--- config.mk ---
export PLATFORM = ihp-sg13g2
export DESIGN_NAME = prog_tick_timer
export DESIGN_NICKNAME = d
export VERILOG_FILES = /design/src/rtl/timer_pkg.sv /design/src/rtl/tick_counter.sv /design/src/rtl/prog_tick_timer.sv
export SDC_FILE = /design/constraint.sdc
export NUM_CORES = 1
export LEC_CHECK = 0
export CAP_MARGIN = 20
export CORE_ASPECT_RATIO = 1.75
export CORE_MARGIN = 17
export CORE_UTILIZATION = 35
export DETAILED_ROUTE_END_ITERATION = 10
export DONT_BUFFER_PORTS = 1
export SLEW_MARGIN = 5
export SYNTH_ARGS = -nofsm -noshare
export SYNTH_HDL_FRONTEND = slang
export SYNTH_SLANG_ARGS = --single-unit
--- constraint.sdc ---
create_clock -name clk -period 3.2 [get_ports clk]
set_clock_uncertainty 0.15 [all_clocks]
set_input_delay 0.64 -clock clk [delete_from_list [all_inputs] [get_ports clk]]
set_output_delay 0.64 -clock clk [all_outputs]
set_load 0.02 [all_outputs]
--- src/rtl/timer_pkg.sv ---
// Shared types and defaults for the programmable tick timer.
// Optional capture register is enabled by defining TIMER_CAPTURE_EN.
package timer_pkg;

   typedef enum logic [1:0] {
      TMR_IDLE   = 2'd0,
      TMR_ACTIVE = 2'd1,
      TMR_DONE   = 2'd2
   } timer_state_t;

   typedef enum logic {
      MODE_PERIODIC = 1'b0,
      MODE_ONESHOT  = 1'b1
   } timer_mode_t;

   localparam int unsigned DEFAULT_CLK_FREQ = 10_000_000;

endpackage

--- src/rtl/tick_counter.sv ---
// Count register with terminal compare and registered one-cycle tick.
// restart dominates advance; terminal is the combinational count==period match.
module tick_counter #(
   parameter int unsigned CNT_W = 24
) (
   input  logic             clk,
   input  logic             n_rst,
   input  logic             advance,
   input  logic             restart,
   input  logic [CNT_W-1:0] period,
   output logic             terminal,
   output logic [CNT_W-1:0] count,
   output logic             tick
);

   assign terminal = (count == period);

   always_ff @(posedge clk or negedge n_rst) begin
      if (!n_rst) begin
         count <= '0;
         tick  <= 1'b0;
      end else if (restart) begin
         count <= '0;
         tick  <= 1'b0;
      end else if (advance) begin
         if (terminal) begin
            count <= '0;
            tick  <= 1'b1;
         end else begin
            count <= count + CNT_W'(1);
            tick  <= 1'b0;
         end
      end else begin
         tick <= 1'b0;
      end
   end

endmodule

--- src/rtl/prog_tick_timer.sv ---
// Programmable tick timer: periodic/one-shot tick generator with pause, clear and reload.
// Define TIMER_CAPTURE_EN to add the capture / capture_val snapshot port pair.
module prog_tick_timer
   import timer_pkg::*;
#(
   parameter int unsigned CLK_FREQ = DEFAULT_CLK_FREQ,
   parameter int unsigned CNT_W    = 24
) (
   input  logic             clk,
   input  logic             n_rst,
   input  logic             enable,
   input  logic             clear,
   input  logic             load,
   input  logic [CNT_W-1:0] load_period,
   input  logic             mode,
   output logic             tick,
   output logic [CNT_W-1:0] count,
   output logic             done,
   output logic             running
`ifdef TIMER_CAPTURE_EN
   ,
   input  logic             capture,
   output logic [CNT_W-1:0] capture_val
`endif
);

   localparam logic [1:0] ST_IDLE   = TMR_IDLE;
   localparam logic [1:0] ST_ACTIVE = TMR_ACTIVE;
   localparam logic [1:0] ST_DONE   = TMR_DONE;

   localparam longint unsigned MAX_PERIOD   = (longint'(1) << CNT_W) - 1;
   localparam longint unsigned RESET_P_WIDE = longint'(CLK_FREQ) - 1;
   localparam logic [CNT_W-1:0] RESET_PERIOD = CNT_W'(CLK_FREQ - 1);

   generate
      if (RESET_P_WIDE > MAX_PERIOD) begin : g_bad_cfg
         $error("prog_tick_timer: CLK_FREQ-1 does not fit in CNT_W bits");
      end
   endgenerate

   logic [1:0]       state;
   logic [CNT_W-1:0] period_q;
   logic             advance;
   logic             restart;
   logic             terminal;

   assign advance = enable && (state != ST_DONE);
   assign restart = load || clear;
   assign running = (state == ST_ACTIVE) && enable;

   always_ff @(posedge clk or negedge n_rst) begin
      if (!n_rst) begin
         period_q <= RESET_PERIOD;
      end else if (load) begin
         period_q <= load_period;
      end
   end

   // Mode is only looked at on the terminal edge, so mid-count changes wait for the next wrap.
   always_ff @(posedge clk or negedge n_rst) begin
      if (!n_rst) begin
         state <= ST_IDLE;
         done  <= 1'b0;
      end else if (restart) begin
         state <= ST_IDLE;
         done  <= 1'b0;
      end else if (advance) begin
         if (terminal && (mode == MODE_ONESHOT)) begin
            state <= ST_DONE;
            done  <= 1'b1;
         end else begin
            state <= ST_ACTIVE;
         end
      end
   end

   tick_counter #(
      .CNT_W (CNT_W)
   ) u_tick_counter (
      .clk      (clk),
      .n_rst    (n_rst),
      .advance  (advance),
      .restart  (restart),
      .period   (period_q),
      .terminal (terminal),
      .count    (count),
      .tick     (tick)
   );

`ifdef TIMER_CAPTURE_EN
   always_ff @(posedge clk or negedge n_rst) begin
      if (!n_rst) begin
         capture_val <= '0;
      end else if (capture) begin
         capture_val <= count;
      end
   end
`endif

endmodule

## Word level (Yosys, flattened, before mapping)

Index checks and enable logic that the tools add are counted.

- Register bits: 52
- Input bits: 30
- Output and inout bits: 27
- Word-level logic and storage cells: 28

- Add/sub/neg operators: 1
- Equality and inequality tests: 3
- Multiplexer cells: 12
- Reductions and logical operators: 7

Operators with widths:

| kind | number |
|---|---|
| $mux 24 | 3 |
| $add 24x1->24 const B | 1 |
| $eq 24x24->1 | 1 |
| $mux 1 | 6 |
| $mux 2 | 3 |
| $reduce_bool 2->1 | 2 |
| $logic_and 1x1->1 | 3 |
| $eq 2x1->1 const B | 1 |
| $ne 2x2->1 const B | 1 |
| $reduce_and 2->1 | 1 |
| $logic_or 1x1->1 | 1 |

## Logic depth before layout (Yosys ltp)

Gate-level depths: netlist of run 1.

- Depth after elaboration: 5
- Mapped depth: 7
- Gate-level depth less buffers: 5

## Modules after synthesis

Synthesis of run 1 repeated with hierarchy kept, for this count alone.

- Cell total of the unflattened synthesis: 271
- Area, all modules: 4855.3 um^2

Modules (own cells, without submodules):

| module | instances | cells each | area each (um^2) | sequential area each (um^2) |
|---|---|---|---|---|
| tick_counter | 1 | 173 | 2837.7 | 1224.7 |
| prog_tick_timer | 1 | 98 | 2017.6 | 1322.7 |

## Least setup slack after synthesis of run 1

Ideal clock, no wire load.

- Path type: input to output
- Start: in enable
- End: out running
- Arrival time: 843 ps
- Data required time: 2410 ps
- Slack: 1567 ps
- Cell stages on the path: 2
- Buffers on the path: 0
- Path through: nand2_1 -> nor2_1

- Cells in the longest elaborated chain, start to end: 1

RTL lines:

| what | line | text |
|---|---|---|
| start: declaration | prog_tick_timer.sv:11 | `input logic enable,` |
| $logic_and 1x1->1 | prog_tick_timer.sv:49 | `assign running = (state == ST_ACTIVE) && enable;` |
| end: declaration | prog_tick_timer.sv:19 | `output logic running` |

Every way passes these cells.

## Final worst setup path of run 1

- Start: reg u_tick_counter.count[7]
- End: reg u_tick_counter.count[10]

- Cells in the longest elaborated chain, start to end: 4
- Elaborated cells between the ends (all ways): 5
- Those cells by class: add/sub: 1; eq/ne: 1; mux: 3

RTL lines:

| what | line | text |
|---|---|---|
| start: declaration | tick_counter.sv:12 | `output logic [CNT_W-1:0] count,` |
| start signal: assignment | tick_counter.sv:30 | `count <= count + CNT_W'(1);` |
| $add 24x1->24 / $eq 24x24->1 (equally long branches) | tick_counter.sv:30, tick_counter.sv:16 |  |
| $mux 24 (*) | tick_counter.sv:26 | `if (terminal) begin` |
| $mux 24 (*) | tick_counter.sv:25 | `end else if (advance) begin` |
| $mux 24 (*) | tick_counter.sv:22 | `end else if (restart) begin` |

Mark *: on every way between the ends. The rest lies on a longest branch, timed or not. The select of a mux whose other input is x is not followed.
A chain may end at the register's enable or synchronous reset.

==> results.cfg, run 1 <==
[floorplan]
fp.dieH_um = 188
core_area_um2 = 13200
initial_utilization_pct = 35.9
core.rowCount = 40
dieArea_um2 = 22900
fp.dieW_um = 122
n_tap_cell = 0
io_pins = 57

[grt]
grt_pass1_wl_um = 13800
antenna_found_initial = 0
grt_max_degree = 53
overflow = 0
grt_pass1_vias = 1785
grt.total_usage_pct = 5.73

[synthesis]
synth-xor-area-share_pct = 13.8
syn_nets = 285
seq_area_frac_synth_pct = 53.8
netlist_area_um2 = 4740
synthMuxAreaShare_pct = 3.83
ys_warn_count = 1
synth_cell_type_count = 29
syn_area_per_cell_um2 = 18.6
synth-simple-area-share_pct = 19.7
synth_comb_area_leader = simple AND/OR/NAND/NOR gates
synth_compound_gate_area_share_pct = 5.06
syn_inst = 255
synth_seq_cells = 52

[timing]
drv_fanout = 0
finalSetupViolCount = 0
finalHoldViolations = 0
period_share_pct = 59.8
finalWorstSetupSlack_ps = 1290
min_period_ps = 1910
max_freq_mhz = 522
setup_tns_ps = 0
maxSlewViolCount = 0
rsz0062_at_grt = no
slew-limit-headroom_pct = 85.8
worstMarginPinSlew_ps = 355

[clock_tree]
cts_tree = built
hold_buffers = 0
postCtsSetupBuffers = 0
clock_path_buffers = 2
htree_levels = 3
cts_resized = 0
clk-insertion-delay-late_ps = 170
root_buffer = buf_8
cts_made_buffers = 9
clock_sinks = 52
path_clk_slew_ps = 30

[drt]
initialDrtViolationCount = 119
drc_errors = 0
postRouteWirelength_um = 9340
post_drt_wl_per_cell_um = 35.8
detail-route-antenna-nets = 0
viasPerCell = 6.93
drt_first_pass_iters = 4
num_vias = 1810

[status]
status = complete, no violations

[cells_and_area]
nets = 289
final_cell_mix = dfrbpq_1 (52), nor2_1 (38), xnor2_1 (27), a21oi_1 (20), xor2_1 (18)
drive_gt1_share_pct = 5.36
multi_input_area_um2 = 2010
post-route-util_pct = 36.9
final_common_cell = dfrbpq_1
syn_to_final_growth_pct = 2.80
fill_cells = 839
antenna_cells = 0
seq_area_um2 = 2550

[placement]
gp_congestion = 0.481
port_buffers = 0
pre_cts_slack_ps = 1260
dp_hpwl_um = 7370

[worst_setup_path]
r2r_cells = 7
required_ps = 3110
cp.arrival_ps = 1820
setup.worst_path.start_class = register
rr_endpoint = u_tick_counter.count[10]
worstPathCellList = xor2_1 -> nor4_2 -> nand4_1 -> o21ai_1 -> buf_1 -> buf_1 -> nor2_1
crit_top_cell = buf_1
slowest_delay_ps = 360
rr_startpoint = u_tick_counter.count[7]
cp_max_fo = 7
critPathBufInv = 2
setup.worst_path.end_class = register
cp_top_family = simple AND/OR/NAND/NOR gates
r2r_slack_ps = 1290
cp_slowest_cell = o21ai_1
crit_type = register to register

[power_and_ir_drop]
p_leak_nw = 540
power_density_nw_per_um2 = 273
ir_worst_vdd_v = 0.00141
p_total_w = 0.00133

[min_path]
hold_start = period_q[6]
hold_path_end = period_q[6]
hp-class = register to register
min_path_cells = 2

[run]
cap_viol_max_count = 0
==> where the power goes <==
part	total, W	internal (W)	switching, W
clock	0.000369	0.000211	0.000158
sequential	0.000917	0.000902	0.0000156
combinational	0.0000441	0.0000243	0.0000198
total	0.00133	0.00114	0.000193
==> cell type report <==
class | instances | area share, %
clock buffers | 9 | 4.36
clock inverters | 4 | 0.447
inverters | 7 | 0.782
multi-input cells | 183 | 41.2
flip-flops and latches | 52 | 52.3
repair buffers | 6 | 0.894
==> cells in the mapped netlist, drive strengths merged <==
master | instances | area (um^2)
nand2b | 1 | 9.07
inv | 7 | 38.1
nor2 | 39 | 287
buf | 13 | 145
nand2 | 12 | 87.1
mux2 | 10 | 181
dfrbpq | 52 | 2550
or2 | 2 | 18.1
or3 | 1 | 12.7
nor4 | 18 | 218
nor2b | 2 | 18.1
o21ai | 5 | 45.4
a21oi | 20 | 181
and3 | 3 | 38.1
a21o | 1 | 12.7
nand4 | 8 | 87.1
and2 | 2 | 18.1
nor3 | 3 | 27.2
nand3 | 9 | 81.6
or4 | 2 | 30.8
xnor2 | 27 | 392
xor2 | 18 | 261
==> flip-flops by register name (all words and copies together) (netlist names) <==
| signal | count |
|---|---|
| period_q | 24 |
| done | 1 |
| u_tick_counter.tick | 1 |
| state | 2 |
| u_tick_counter.count | 24 |
==> metrics by stage <==
stage / hold slack (ps) / instance area [um^2] / std cells
after floorplan: 141 / 4740 / 255
after global placement: 155 / 4640 / 248
after detailed placement: 153 / 4640 / 248
after CTS: 164 / 4870 / 261
after global routing: 180 / 4870 / 261
final: 165 / 4870 / 261
==> kinds of logic (layout without fill, tap and decap cells) <==
family | count (synthesis) | after routing
simple gates | 102 | 102
flops | 52 | 52
xor+xnor | 45 | 45
compound gates | 26 | 26
buf+inv | 20 | 26
mux | 10 | 10
==> worst min-delay path, cell delays in order, from the launching register on <==
cell	delay (ps)
dfrbpq_1	180
nor2_1	70
a21oi_1	30
==> worst max-delay path by stage <==
stage	cells after the start	slack, ps	from	endpoint
finish	7	1290	u_tick_counter.count[7]	u_tick_counter.count[10]
detailed placement	7	1260	u_tick_counter.count[7]	u_tick_counter.count[11]
global placement	7	1320	u_tick_counter.count[13]	u_tick_counter.count[15]
global route	7	1050	u_tick_counter.count[7]	u_tick_counter.count[16]
CTS	7	1260	u_tick_counter.count[7]	u_tick_counter.count[16]
floorplan	2	1570	enable	running
==> layer usage <==
| metal | global-route usage, % | wire length [um] |
|---|---|---|
| Metal2 | 16.2 | 5360 |
| Metal3 | 7.43 | 3480 |
| Metal4 | 0 | 503 |
| Metal5 | 0 | 0 |
(Power assumes the default switching activity.)
==> run 2: changes to the inputs <==
- clock period: 3.2 -> 1.6 ns (I/O delays scaled with it)
==> run 2 against run 1 <==
Effect of this change: via count increased by 4.3%; register-to-register slack got worse by 1200 ps; clock-buffer cell count unchanged; fmax increased by 27%; clock power increased by 100%; sequential cell count unchanged; routed wire length increased by 4.4%.
==> results.cfg, run 2 (synthesis results as in run 1) <==
[run]
cap_viol_max_count = 0

[timing]
worstMarginPinSlew_ps = 295
max_freq_mhz = 663
period_share_pct = 94.3
finalSetupViolCount = 0
rsz0062_at_grt = no
finalHoldViolations = 0
drv_fanout = 0
maxSlewViolCount = 0
setup_tns_ps = 0
slew-limit-headroom_pct = 88.3
min_period_ps = 1510

[drt]
viasPerCell = 6.49
initialDrtViolationCount = 133
postRouteWirelength_um = 9750
drt_first_pass_iters = 4
detail-route-antenna-nets = 0
num_vias = 1888
post_drt_wl_per_cell_um = 33.5
drc_errors = 0

[clock_tree]
clock_path_buffers = 2
clk-insertion-delay-late_ps = 170
cts_made_buffers = 9
htree_levels = 3
hold_buffers = 0
cts_tree = built
postCtsSetupBuffers = 0
cts_resized = 0
path_clk_slew_ps = 30
clock_sinks = 52
root_buffer = buf_8

[cells_and_area]
post-route-util_pct = 38.6
syn_to_final_growth_pct = 7.58
stdcell_area_um2 = 5100
fin_cells = 291
final_cell_mix = dfrbpq_1 (52), nor2_1 (38), buf_1 (34), xnor2_1 (27), a21oi_1 (20)
antenna_cells = 0
final_common_cell = dfrbpq_1
nets = 319
drive_gt1_share_pct = 5.50
reg.largest.list = period_q (24), u_tick_counter.count (24), state (2)

[power_and_ir_drop]
power_density_nw_per_um2 = 523
pwr-share-seq_pct = 68.8
power_frac_comb_pct = 3.6
switching_share_pct = 14.6
power_switching_w = 0.000390
ir_worst_vdd_v = 0.00343
p_int_w = 0.00227
pwr-share-clk_pct = 27.7
p_leak_nw = 522
p_total_w = 0.00267

[placement]
dp_hpwl_um = 7660
dp.cells = 278
gp_congestion = 0.484
port_buffers = 0
post_dp_cell_area_um2 = 4860

[floorplan]
fp.dieH_um = 188
dieArea_um2 = 22900
initial_utilization_pct = 35.9
core_area_um2 = 13200
fp.dieW_um = 122
io_pins = 57
core.rowCount = 40
n_tap_cell = 0

[grt]
overflow = 0
antenna_found_initial = 0
grt.total_usage_pct = 6.07
grt_max_degree = 53
grt_pass1_vias = 1975
grt_pass1_wl_um = 14600

[worst_setup_path]
cp.arrival_ps = 1400
slowest_delay_ps = 310
worstPathCellList = nand4_1 -> nor4_2 -> nand3_1 -> or3_1 -> a21oi_1
crit_type = register to register
cp_max_fo = 5
cp_slowest_cell = nor4_2
setup.worst_path.end_class = register
setup.worst_path.start_class = register
required_ps = 1490

[min_path]
hp-class = input port to register

[status]
status = complete, no violations
run 2: cell count changes in the layout (fill, tap and decap cells not counted), sizes merged:
cell / previous run / this run
buf: 15 / 45
run 2: final cells by class:
| cell class | count | area (um^2) |
|---|---|---|
| clock buffers | 9 | 212 |
| clock inverters | 4 | 21.8 |
| fillers | 842 | 8110 |
| inverters | 7 | 38.1 |
| multi-input cells | 183 | 2010 |
| flip-flops and latches | 52 | 2550 |
| repair buffers | 36 | 270 |
run 2: routing by layer:
| layer | routed length (um) | part of all wire, % | global-route usage, % |
|---|---|---|---|
| Metal2 | 5780 | 59 | 17.2 |
| Metal3 | 3620 | 37 | 7.88 |
| Metal4 | 356 | 3.6 | 0 |
| Metal5 | 0 | 0 | 0 |
run 2: power groups by stage:
stage          logic [W]  registers, W  clock network [W]
3_3_place_gp   0.0000926       0.00185                  0
6_report       0.0000950       0.00183           0.000737
4_1_cts        0.0000957       0.00183           0.000748
2_1_floorplan  0.0000865       0.00184                  0
5_1_grt         0.000105       0.00184           0.000799
3_5_place_dp   0.0000951       0.00185                  0
run 2: worst paths after layout:
path	cells after the start	slack [ps]	from	end
max	5	90	u_tick_counter.count[15]	u_tick_counter.count[23]
max reg2reg	5	90	u_tick_counter.count[15]	u_tick_counter.count[23]
max in group asynchronous	0	1150	n_rst	u_tick_counter.count[23]
min in group asynchronous	0	100	n_rst	period_q[16]
min reg2reg	2	180	period_q[20]	period_q[20]
min	1	70	load_period[6]	period_q[6]
run 2: per-stage QoR:
stage                     hold WS [ps]  setup slack [ps]
after CTS                         52.3               101
after global placement             157               137
after floorplan                    141               239
after detailed placement           164               106
after global routing              40.1              1.91
final                             66.8              91.0
run 2: worst max-delay path: cells and delay by family, from the launching register on:
| kind | cells | cell delay (ps) |
|---|---|---|
| and+or+nand+nor | 4 | 900 |
| AOI/OAI and AO/OA | 1 | 80 |
| DFF | 1 | 250 |
